## config.mk

```make
export PLATFORM = ihp-sg13g2
export DESIGN_NAME = pipe_stage_reg
export DESIGN_NICKNAME = d
export VERILOG_FILES = /design/src/rtl/pipe_stage_reg.sv
export SDC_FILE = /design/constraint.sdc
export NUM_CORES = 1
export LEC_CHECK = 0
export ABC_AREA = 1
export ABC_CLOCK_PERIOD_IN_PS = 5100
export BUFFER_PORTS_ARGS = -buffer_cell sg13g2_buf_2
export CORE_MARGIN = 20
export CORE_UTILIZATION = 40
export CTS_CLUSTER_DIAMETER = 100
export DETAILED_ROUTE_END_ITERATION = 10
export GPL_TIMING_DRIVEN = 0
export PLACE_DENSITY = 0.76
export SLEW_MARGIN = 15
export SYNTH_ARGS = -nofsm -noshare
export SYNTH_HDL_FRONTEND = slang
export SYNTH_SLANG_ARGS = --single-unit
```

## constraint.sdc

```tcl
create_clock -name clk_i -period 5.1 [get_ports clk_i]
set_input_delay 0 -clock clk_i [delete_from_list [all_inputs] [get_ports clk_i]]
set_output_delay 0 -clock clk_i [all_outputs]
set_load 0.02 [all_outputs]
```

## src/rtl/pipe_stage_reg.sv

```systemverilog
// Parametrised inter-stage pipeline register: DEPTH valid-tagged slots with global
// stall, per-slot flush (bubble insert) and saturating stall/flush event counters.
`timescale 1ns/1ps

module pipe_stage_reg #(
    parameter int unsigned       DATA_W      = 32,
    parameter int unsigned       CTRL_W      = 8,
    parameter int unsigned       DEPTH       = 1,
    parameter logic [CTRL_W-1:0] CTRL_BUBBLE = {CTRL_W{1'b0}},
    parameter bit                DATA_CLEAR  = 1'b1,
    parameter int unsigned       CNT_W       = 16
) (
    input  logic              clk_i,
    input  logic              rst_i,
    input  logic              valid_i,
    input  logic [DATA_W-1:0] data_i,
    input  logic [CTRL_W-1:0] ctrl_i,
    input  logic              stall_i,
    input  logic [DEPTH-1:0]  flush_i,
    output logic              valid_o,
    output logic [DATA_W-1:0] data_o,
    output logic [CTRL_W-1:0] ctrl_o,
    output logic [DEPTH-1:0]  slot_valid_o,
    output logic [CNT_W-1:0]  stall_cnt_o,
    output logic [CNT_W-1:0]  flush_cnt_o
);

    logic [DEPTH-1:0]  r_valid;
    logic [DATA_W-1:0] r_data [DEPTH];
    logic [CTRL_W-1:0] r_ctrl [DEPTH];

    logic [CNT_W-1:0]  r_stall_cnt;
    logic [CNT_W-1:0]  r_flush_cnt;

    // Source of each slot: slot 0 from upstream, slot k from the pre-edge slot k-1.
    logic [DEPTH-1:0]  w_src_valid;
    logic [DATA_W-1:0] w_src_data [DEPTH];
    logic [CTRL_W-1:0] w_src_ctrl [DEPTH];

    for (genvar g = 0; g < DEPTH; g++) begin : g_src
        if (g == 0) begin : g_head
            assign w_src_valid[g] = valid_i;
            assign w_src_data[g]  = data_i;
            assign w_src_ctrl[g]  = ctrl_i;
        end else begin : g_chain
            assign w_src_valid[g] = r_valid[g-1];
            assign w_src_data[g]  = r_data[g-1];
            assign w_src_ctrl[g]  = r_ctrl[g-1];
        end
    end

    // Per-slot priority: reset > flush > stall > load. A flushed slot ignores stall,
    // while its neighbours still hold or shift according to their own flush bit.
    // NOTE: the slot array is a handful of flops, not a RAM, so resetting every entry
    // is cheap and guarantees no stale ctrl word ever reaches the next stage.
    always_ff @(posedge clk_i) begin
        for (int k = 0; k < DEPTH; k++) begin
            if (rst_i) begin
                // NOTE: sequential state uses non-blocking assignments so every slot
                // samples its neighbour's pre-edge value regardless of loop order.
                r_valid[k] <= 1'b0;
                r_data[k]  <= '0;
                r_ctrl[k]  <= CTRL_BUBBLE;
            end else if (flush_i[k]) begin
                r_valid[k] <= 1'b0;
                r_ctrl[k]  <= CTRL_BUBBLE;
                r_data[k]  <= DATA_CLEAR ? '0 : w_src_data[k];
            end else if (!stall_i) begin
                r_valid[k] <= w_src_valid[k];
                r_data[k]  <= w_src_data[k];
                r_ctrl[k]  <= w_src_ctrl[k];
            end
        end
    end

    // Event counters saturate at all-ones rather than wrapping.
    always_ff @(posedge clk_i) begin
        if (rst_i) begin
            r_stall_cnt <= '0;
            r_flush_cnt <= '0;
        end else begin
            if (stall_i && (r_stall_cnt != {CNT_W{1'b1}})) begin
                r_stall_cnt <= r_stall_cnt + CNT_W'(1);
            end
            if ((|flush_i) && (r_flush_cnt != {CNT_W{1'b1}})) begin
                r_flush_cnt <= r_flush_cnt + CNT_W'(1);
            end
        end
    end

    assign valid_o      = r_valid[DEPTH-1];
    assign data_o       = r_data[DEPTH-1];
    assign ctrl_o       = r_ctrl[DEPTH-1];
    assign slot_valid_o = r_valid;
    assign stall_cnt_o  = r_stall_cnt;
    assign flush_cnt_o  = r_flush_cnt;

endmodule

```

# Word-level counts from Yosys, hierarchy flattened
# Memories as Yosys holds them, arrays and structs flattened.
# Cells that the tools add are included.
# W data, S select, Z words.
dict set report totals {
  ff_bits 33
  ramBits 40
  output_inout_bits 74
  memories 2
}
# memory depth width rd rd_clocked_by_memory_dff wr line_no
set mem_list {}
lappend mem_list {r_data 1 32 1 0 1 29} ;# logic [DATA_W-1:0] r_data [DEPTH];
lappend mem_list {r_ctrl 1 8 1 0 1 30} ;# logic [CTRL_W-1:0] r_ctrl [DEPTH];
dict set report classes {
  n_addsub 2
  n_eq_ne 2
  n_mux 17
  reduce_logical 7
}
# cell count
set op_table {}
lappend op_table {{$mux W32} 2}
lappend op_table {{$reduce_or A32 Y1} 2}
lappend op_table {{$add A16 B1 Y16 const B} 2}
lappend op_table {{$ne A16 B16 Y1 const B} 2}
lappend op_table {{$mux W8} 2}
lappend op_table {{$reduce_or A8 Y1} 2}
lappend op_table {{$mux W1} 13}
lappend op_table {{$logic_and A1 B1 Y1} 2}
lappend op_table {{$reduce_or A2 Y1} 1}

# Logic depth before layout (Yosys ltp)
# Gate-level depths: netlist of run 1.
dict set report logic_depth {
  ltp_word 6
  depth_mapped 12
}

# Worst setup path after synthesis of run 1
# OpenSTA, ideal clock, no wires.
dict set report synth_timing {
  kind {register to register}
  startpoint {register r_flush_cnt[0] (netlist: flush_cnt_o[0])}
  endpoint {register r_flush_cnt[10] (netlist: flush_cnt_o[10])}
  setup_time_ns 0.126
  arrival_time_ns 1.571
  setup_slack_ns 3.403
  stages_incl_launch_ff 13
  path_buffers 2
  synth_period_minus_slack_ns 1.697
  cell_sequence {dfrbpq_1 > nand2_2 > nor3_2 > nand4_1 > nor3_2 > nand3_1 > nor3_2 > nand3_1 > buf_4 > nand2_2 > buf_8 > nand2_2 > a21oi_2}
}
dict set report synth_between {
  elab_chain_len 2
}
# item line_no
set synth_rtl {}
lappend synth_rtl {{start: declaration} 33} ;# logic [CNT_W-1:0] r_flush_cnt;
lappend synth_rtl {{start signal: assignment} 86} ;# r_flush_cnt <= r_flush_cnt + CNT_W'(1);
lappend synth_rtl {{parallel branches: the longest is 2 deep, another holds $add A16 B1 Y16} --}
# Parallel ways; which one is timed is not known.
# A chain may end at the register's enable or synchronous reset.

# Final worst setup path of run 1
dict set report layout_timing {
  startpoint {register r_flush_cnt[0] (netlist: flush_cnt_o[0])}
  endpoint {register r_flush_cnt[6] (netlist: flush_cnt_o[6])}
}
# Same word-level chain as after synthesis.

==> impl_metrics.toml, run 1 <==
[min_path]
hold_class = "in -> reg"
holdPathEnd = "r_data[0][4]"
hp-start = "data_i[4]"
hold_depth = 4

[synth]
avgSynthCellArea_sq_um = 15.5
netlist.area_leader.share = 0.567
yosys-top-cells-count = "86 x nand2_1, 73 x dfrbpq_1, 72 x inv_1"
yosysUniqueCellTypes = 23
synthMostInstantiatedCell = "nand2_1"
synthTopCellsByArea = "dfrbpq_1 57%, nand2_1 9.9%, o21ai_1 6.5%"
synth_cells = 406
yosysTopAreaCell = "dfrbpq_1"
synth_area_sq_mm = 0.00631
ys_seq_area_frac = 0.567
yosys_warnings = 1
ys.flop_type = "dfrbpq_1"
synth_seq_cells = 73

[route]
ant_nets = 0
via_per_inst = 5.02
firstDrtPassIters = 4
drcViolationCount = 0
wl_per_cell_um = 23.3
num_vias = 3413
drt_iter0_markers = 164
wl_um = 15800

[power]
p_switching_w = 0.000221
pwr-share-comb = 0.077
seqPwrFrac = 0.614
swShare = 0.170
leakage_nw = 434
power.density_mw_per_mm2 = 142
intPower_w = 0.00108
p_clk_frac = 0.309
irDropWorstVdd_uv = 5200

[floorplanning]
fp-row-count = 32
die_h_um = 166
dieArea_sq_mm = 0.0274
die_w_um = 166
n_tap_cell = 0
start_util = 0.416
fp.coreArea_sq_mm = 0.0152
io_pins = 119

[clocking]
cts_buffer_depth = 2
insertion_delay_ps = 330
cts_tree = "built"
cts_made_buffers = 17
clk_pin_slew_worst_paths_ps = 40
cts_resized = 0
clock-sinks = 73
cts_root_buf = "buf_4"
h-tree-depth = 4

[sta]
max_slew_margin = 0.888
worstMarginPinSlew_ps = 280
finalHoldViolCount = 0
period_needed_ps = 2540
hold_ws_ps = 213
fin_setup_tns_ps = 0
rsz0062_at_grt = "false"
maxSlewViolCount = 0
drv_fanout = 1
period_share = 0.498
finalClockSkew_ps = 4.59
max_freq_mhz = 394
setup_violations = 0

[grt]
grt-ovfl-total = 0
grt_first_pass_wirelength_um = 24700
grt_max_degree = 17
grt_usage = 0.0798
grt_pass1_vias = 3521
antenna_found_initial = 0

[setup_path]
crit_fanout = 8
crit_path_start_kind = "register"
required_ps = 5310
cp_top_family = "simple AND/OR/NAND/NOR gates"
r2r_start = "flush_cnt_o[0]"
critPathCaptureType = "register"
reg2reg_depth = 15
critPathArrivalTime_ps = 2750
rrSetupSlack_ps = 2560
worst-path-buf-inv = 5
slowest_stage = "nand4_1"
path_cells = "nand2_2 -> nor3_2 -> nand4_1 -> nor3_2 -> nand3_1 -> nor3_2 -> nand3_1 -> buf_4 -> buf_1 -> nand2_2 -> buf_1 -> buf_8 -> buf_1 -> a21oi_1 -> nor2_2"
worstReg2RegEnd = "flush_cnt_o[6]"
worst_path_largest_cell_delay_ps = 280
critPathKind = "reg -> reg"

[flow_run]
cap_viol_max_count = 0

[layout]
layout.cells.non_filler = 680
insertedDiodeCount = 0
final_util = 0.605
drive_gt1_frac = 0.238
fin_nets = 720
syn_to_final_growth_pct = 45.3
design_area_sq_mm = 0.00917

[outcome]
violations = "max-fanout violations"
status = "finished, violations left"

[placement]
finalWeightedCongestion = 0.614
place_inst = 612
place_area_sq_mm = 0.00802
hpwl_um = 11700
io_buffers = 117
[flip-flops by register name, summed over array words and instances (netlist names)]
name          count
r_ctrl            8
flush_cnt_o      16
r_data           32
slot_valid_o      1
stall_cnt_o      16
[how the worst max path moves through the flow]
stage | slack [ps] | depth (start not counted) | endpoint | from
after global routing | 2310 | 15 | flush_cnt_o[1] | flush_cnt_o[0]
after global placement | 3190 | 12 | flush_cnt_o[10] | flush_cnt_o[0]
after detailed placement | 2580 | 15 | flush_cnt_o[6] | flush_cnt_o[0]
after CTS | 2560 | 15 | flush_cnt_o[6] | flush_cnt_o[0]
after floorplan | 3400 | 12 | flush_cnt_o[10] | flush_cnt_o[0]
final | 2560 | 15 | flush_cnt_o[6] | flush_cnt_o[0]
[what timing repair did]
| item | in CTS | in global routing |
|---|---|---|
| hold buffers | 44 | 0 |
| hold endpoints to repair | 49 | 0 |
| setup buffers | 0 | 0 |
[area by class of cell]
class	instances	area, sq um
Inverter	72	392
Buffer	18	163
Timing Repair Buffer	178	1900
Tie cell	73	530
Clock buffer	17	392
Fill cell	807	5990
Clock inverter	7	38.1
Multi-Input combinational cell	242	2170
Sequential cell	73	3580
[power groups by stage]
stage	Combinational [W]	Clock [W]	Sequential, W
after global placement	0.0000726	0	0.000807
after CTS	0.0000986	0.000413	0.000799
after floorplan	0.0000328	0	0.000815
after global routing	0.000110	0.000438	0.000800
after detailed placement	0.0000770	0	0.000807
final	0.0000999	0.000402	0.000800
[tightest hold or removal path, delay by kind of cell]
kind	cells	cell delay (ps)
AO/OA/AOI/OAI	1	50
buffers and inverters	3	460
[cells in the final DEF (no fill, tap or decap)]
cell,instances
buf_2,118
nand2_1,86
inv_1,79
dfrbpq_1,73
tiehi,73
o21ai_1,45
dlygate4sd3_1,44
buf_1,31
a21oi_1,24
nand3_1,22
buf_8,17
nor2_1,13
xnor2_1,11
nand2_2,7
a21oi_2,7
nor2_2,6
nor3_1,5
nor3_2,4
nand2b_1,3
buf_4,3
and2_1,3
nor2b_1,3
nand4_1,2
nor4_1,1
[cells by family (layout without fill, tap and decap cells)]
family,count (synthesis),after routing,synth area share
flops,73,73,0.567
buf+inv,90,292,0.0880
other cells,1,73,0.00115
simple gates,155,155,0.204
compound gates,76,76,0.115
xor+xnor,11,11,0.0253
[through the flow]
step	worst slack (ps)	total power, W
finish	2560	0.00130
global route	2310	0.00135
CTS	2560	0.00131
detailed placement	2580	0.000885
global placement	3190	0.000879
floorplan	3400	0.000848
[per-layer routing]
metal   GRT usage  wire length (um)  vias up
Metal5          0                 3        -
Metal3      0.118              6570       79
Metal2      0.213              8900     1534
Metal4   0.000489               364        2
Metal1          -                 -     1798
Power figures use the tool's default switching activity.
==> inputs of run 2 (changes only) <==
Settings changed: ABC_CLOCK_PERIOD_IN_PS 5100 to 2500.
Clock period 5.1 ns to 2.5 ns, I/O delays scaled along.
==> run 2 against run 1 <==
The flow still finishes with violations (max-fanout violations). Sequential cell count unchanged. Via count up 0.56%. Clock skew about the same. Worst hold slack about the same. Critical path type unchanged. Critical path depth up 1. Sequential share of layout area down 0.11 points.
==> impl_metrics.toml, run 2 (synthesis results as in run 1) <==
[power]
total_power_w = 0.00265
swShare = 0.169
intPower_w = 0.00220
irDropWorstVdd_uv = 10600
p_clk_frac = 0.308
leakage_nw = 433
pwr-share-comb = 0.077
seqPwrFrac = 0.615
p_switching_w = 0.000450
power.density_mw_per_mm2 = 289

[layout]
multiInputGateArea_sq_mm = 0.00217
layout.cells.non_filler = 683
largest_register_ff_count = 32
drive_gt1_frac = 0.240
largest_register = "r_data"
insertedDiodeCount = 0
final_common_cell = "buf_2"
syn_to_final_growth_pct = 45.7
design_area_sq_mm = 0.00919
fillers = 807
layout_common_cells = "120 x buf_2, 86 x nand2_1, 79 x inv_1"
fin_nets = 723
register_area_sq_mm = 0.00358

[setup_path]
crit_fanout = 8
critPathCaptureType = "register"
r2r_start = "flush_cnt_o[0]"
crit_path_start_kind = "register"
required_ps = 2710
reg2reg_depth = 16
cp-startpoint = "flush_cnt_o[0]"
critPathKind = "reg -> reg"
critPathArrivalTime_ps = 2510

[min_path]
hold_depth = 4
hp-start = "data_i[4]"
hold_class = "in -> reg"

[sta]
drv_fanout = 1
period_needed_ps = 2300
finalHoldViolCount = 0
worstMarginPinSlew_ps = 249
setup_violations = 0
maxSlewViolCount = 0
max_slew_margin = 0.901
setup_ws_ps = 202
period_share = 0.919
max_freq_mhz = 435
finalClockSkew_ps = 4.59

[route]
wl_metal2_um = 8960
num_vias = 3432
wl_um = 15900
ant_nets = 0
wl_per_cell_um = 23.3
drcViolationCount = 0
firstDrtPassIters = 4
drt_iter0_markers = 164
wl_metal3_um = 6590
dr_wl_metal4_um = 347
via_per_inst = 5.02

[floorplanning]
die_h_um = 166
fp-row-count = 32
start_util = 0.416
fp.coreArea_sq_mm = 0.0152
dieArea_sq_mm = 0.0274
n_tap_cell = 0
io_pins = 119
die_w_um = 166

[outcome]
violations = "max-fanout violations"
status = "finished, violations left"

[clocking]
cts_root_buf = "buf_4"
clk_pin_slew_worst_paths_ps = 40
clock-sinks = 73
insertion_delay_ps = 330
h-tree-depth = 4
cts_made_buffers = 17
cts_buffer_depth = 2
cts_tree = "built"

[flow_run]
cap_viol_max_count = 0

[grt]
use_metal2 = 0.213
grt_pass1_vias = 3526
grt_first_pass_wirelength_um = 24800
antenna_found_initial = 0
use_metal4 = 0.000489
grt_usage = 0.0800
grt-ovfl-total = 0
grt.metal3_usage = 0.118
busiest_layer = "Metal2"
grt_max_degree = 17

[placement]
pre_cts_ws_ps = -19.3
place_area_sq_mm = 0.00802
hpwl_um = 11700
place_inst = 612
finalWeightedCongestion = 0.614
io_buffers = 117
[run 2: area by class of cell]
cell class	count	share of cell area
inverters	72	0.0426
flip-flops and latches	73	0.389
plain buffers	18	0.0178
tie cells	73	0.0576
repair buffers	181	0.210
clock inverters	7	0.00415
clock buffers	17	0.0426
multi-input cells	242	0.236
[run 2: power by group through the flow]
stage	sequential, W	clock, W	combinational [W]
floorplan	0.00166	0	0.0000669
global placement	0.00165	0	0.000148
detailed placement	0.00165	0	0.000157
CTS	0.00163	0.000843	0.000201
global route	0.00163	0.000894	0.000224
finish	0.00163	0.000819	0.000204
[run 2: stage by stage]
| step | hold WS (ps) | util | setup TNS, ps |
|---|---|---|---|
| 2_1_floorplan | 110 | - | 0 |
| 3_3_place_gp | 175 | 0.521 | 0 |
| 3_5_place_dp | 177 | 0.529 | -86.9 |
| 4_1_cts | 197 | 0.605 | 0 |
| 5_1_grt | 186 | 0.607 | -2.72 |
| 6_report | 213 | 0.607 | 0 |
[run 2: metal layers]
metal	vias to the layer above	part of all wire
Metal5	-	0.0013
Metal3	79	0.41
Metal1	1803	-
Metal4	4	0.022
Metal2	1546	0.56
[run 2: timing repair]
item	4_1_cts	5_1_grt
setup buffers	1	2
setup endpoints to repair	8	8
resized for setup	0	1
hold buffers	44	0
pin swaps	1	2
endpoints found under the hold margin	49	0
[run 2: path summary, 6_finish.rpt]
check             slack (ps)        endpoint
setup reg to reg         200  flush_cnt_o[6]
setup / recovery         200  flush_cnt_o[6]
hold / removal           210    r_data[0][4]
hold reg to reg          290    r_data[0][4]
[run 2: worst max-delay path, stage by stage, from the launching register on]
cell      delay [ps]
dfrbpq_1         230
nand2_2          110
nor3_2           140
nand4_1          120
buf_2            110
nor3_2           130
nand3_1          190
nor3_2           130
nand3_1          100
buf_4            100
buf_1            150
nand2_2           60
buf_1            180
buf_8            130
buf_2            140
a21oi_1           70
nor2_2            70
==> inputs of run 3 (changes only) <==
Settings changed: BUFFER_PORTS_ARGS -buffer_cell sg13g2_buf_2 to -buffer_cell sg13g2_buf_4, PLACE_DENSITY 0.76 to 0.65, SLEW_MARGIN 15 to 20.
==> run 3 against run 2 <==
Fmax rose by 1.3%. Clock power down 1%. First-iteration DRC count is 27% lower. Global-route usage fell by 0.40 points. Clock-buffer cell count unchanged. Non-clock buffer count stayed put. Clock skew about the same. Die area is the same. Sequential share of layout area fell by 2.6 points. Largest power group unchanged. Utilization is 4.3 points higher. Wire length is 5.5% lower. The flow still finishes with violations (max-fanout violations). Critical endpoint is now flush_cnt_o[12].
==> impl_metrics.toml, run 3 (synthesis results as in run 1) <==
[placement]
pre_cts_ws_ps = -5.91
io_buffers = 117
place_inst = 612
finalWeightedCongestion = 0.566
hpwl_um = 11300

[setup_path]
critPathCaptureType = "register"
crit_path_start_kind = "register"
critPathKind = "reg -> reg"
worst_path_largest_cell_delay_ps = 240
required_ps = 2700
slowest_stage = "dfrbpq_1"
crit_fanout = 8
path_cells = "nand2_2 -> nor3_2 -> nand4_1 -> nor3_2 -> nand3_1 -> buf_4 -> nor3_2 -> nand3_1 -> buf_4 -> buf_1 -> nand2_2 -> buf_1 -> buf_8 -> buf_2 -> nand2_2 -> a21oi_2"
critPathArrivalTime_ps = 2470

[floorplanning]
io_pins = 119
start_util = 0.416
fp.coreArea_sq_mm = 0.0152
dieArea_sq_mm = 0.0274
fp-row-count = 32
die_w_um = 166
n_tap_cell = 0
die_h_um = 166

[layout]
insertedDiodeCount = 0
final_common_cell = "buf_4"
drive_gt1_frac = 0.240
fin_nets = 723
layout_common_cells = "121 x buf_4, 86 x nand2_1, 79 x inv_1"
multiInputGateArea_sq_mm = 0.00217
layout.cells.non_filler = 683
final_util = 0.650
register_area_sq_mm = 0.00358
syn_to_final_growth_pct = 56.0
largest_register_ff_count = 32
fillers = 748
largest_register = "r_data"

[route]
drt_iter0_markers = 120
wl_per_cell_um = 22.0
firstDrtPassIters = 4
drcViolationCount = 0
ant_nets = 0
wl_um = 15000
num_vias = 3262
via_per_inst = 4.78

[sta]
hold_ws_ps = 224
drv_fanout = 1
setup_violations = 0
max_slew_margin = 0.899
finalClockSkew_ps = 4.74
finalHoldViolCount = 0
worstMarginPinSlew_ps = 252
fin_setup_tns_ps = 0
period_needed_ps = 2270
setup_ws_ps = 232
max_freq_mhz = 441
period_share = 0.907
maxSlewViolCount = 0

[grt]
grt_max_degree = 17
grt_usage = 0.0759
grt_pass1_vias = 3448
grt_first_pass_wirelength_um = 23700
grt-ovfl-total = 0
antenna_found_initial = 0

[clocking]
cts_tree = "built"
clock-sinks = 73
insertion_delay_ps = 330
cts_root_buf = "buf_4"
cts_made_buffers = 17
h-tree-depth = 4
clk_pin_slew_worst_paths_ps = 30
cts_buffer_depth = 2

[power]
pwr-share-comb = 0.086
seqPwrFrac = 0.610
leakage_nw = 414
p_clk_frac = 0.303
intPower_w = 0.00223
swShare = 0.166
power.density_mw_per_mm2 = 272
p_switching_w = 0.000443
irDropWorstVdd_uv = 7930

[outcome]
violations = "max-fanout violations"
status = "finished, violations left"

[flow_run]
cap_viol_max_count = 0

[min_path]
hold_class = "in -> reg"
==> run 3: cell count changes in the layout (fill, tap and decap cells not counted), sizes merged <==
cell / change
buf: -1
dlygate4sd3: +1
==> run 3: metal layers <==
metal,GRT usage,routed length [um],vias to the layer above
Metal3,0.121,6730,21
Metal1,-,-,1803
Metal4,0,63,0
Metal5,0,0,-
Metal2,0.191,8250,1438
==> run 3: final timing paths <==
| path | slack [ps] | to | start | cells after the start |
|---|---|---|---|---|
| max | 230 | flush_cnt_o[12] | flush_cnt_o[0] | 16 |
| min reg2reg | 290 | r_data[0][18] | r_data[0][18] | 2 |
| max reg2reg | 230 | flush_cnt_o[12] | flush_cnt_o[0] | 16 |
| min | 220 | r_data[0][10] | data_i[10] | 4 |
==> run 3: what timing repair did <==
action,4_1_cts,5_1_grt
pin swaps,1,1
setup buffers,1,1
hold buffers,45,0
hold endpoints to repair,53,0
endpoints found under the setup margin,6,8
gates resized for setup,0,1
==> run 3: cell type report <==
| class | count | area share |
|---|---|---|
| multi-input combinational | 242 | 0.221 |
| timing repair buffer | 181 | 0.262 |
| buffer | 18 | 0.0166 |
| sequential | 73 | 0.363 |
| tie | 73 | 0.0538 |
| inverter | 72 | 0.0398 |
| clock inverter | 7 | 0.00387 |
| clock buffer | 17 | 0.0398 |
==> run 3: stage by stage <==
stage	total power [W]	area [sq um]
2_1_floorplan	0.00173	6830
3_3_place_gp	0.00182	8530
3_5_place_dp	0.00183	8650
4_1_cts	0.00270	9830
5_1_grt	0.00276	9840
6_report	0.00268	9840
==> run 3: worst max-delay path, delay by kind of cell (launching register included) <==
| kind | cells | cell delay [ps] |
|---|---|---|
| and+or+nand+nor | 9 | 1060 |
| buffers and inverters | 6 | 780 |
| AOI/OAI and AO/OA | 1 | 70 |
| DFF | 1 | 240 |
==> run 3: power groups by stage <==
stage	registers (W)	clock network, W	logic (W)
3_5_place_dp	0.00165	0	0.000184
5_1_grt	0.00163	0.000878	0.000252
2_1_floorplan	0.00166	0	0.0000669
3_3_place_gp	0.00165	0	0.000176
6_report	0.00163	0.000811	0.000231
4_1_cts	0.00163	0.000837	0.000229
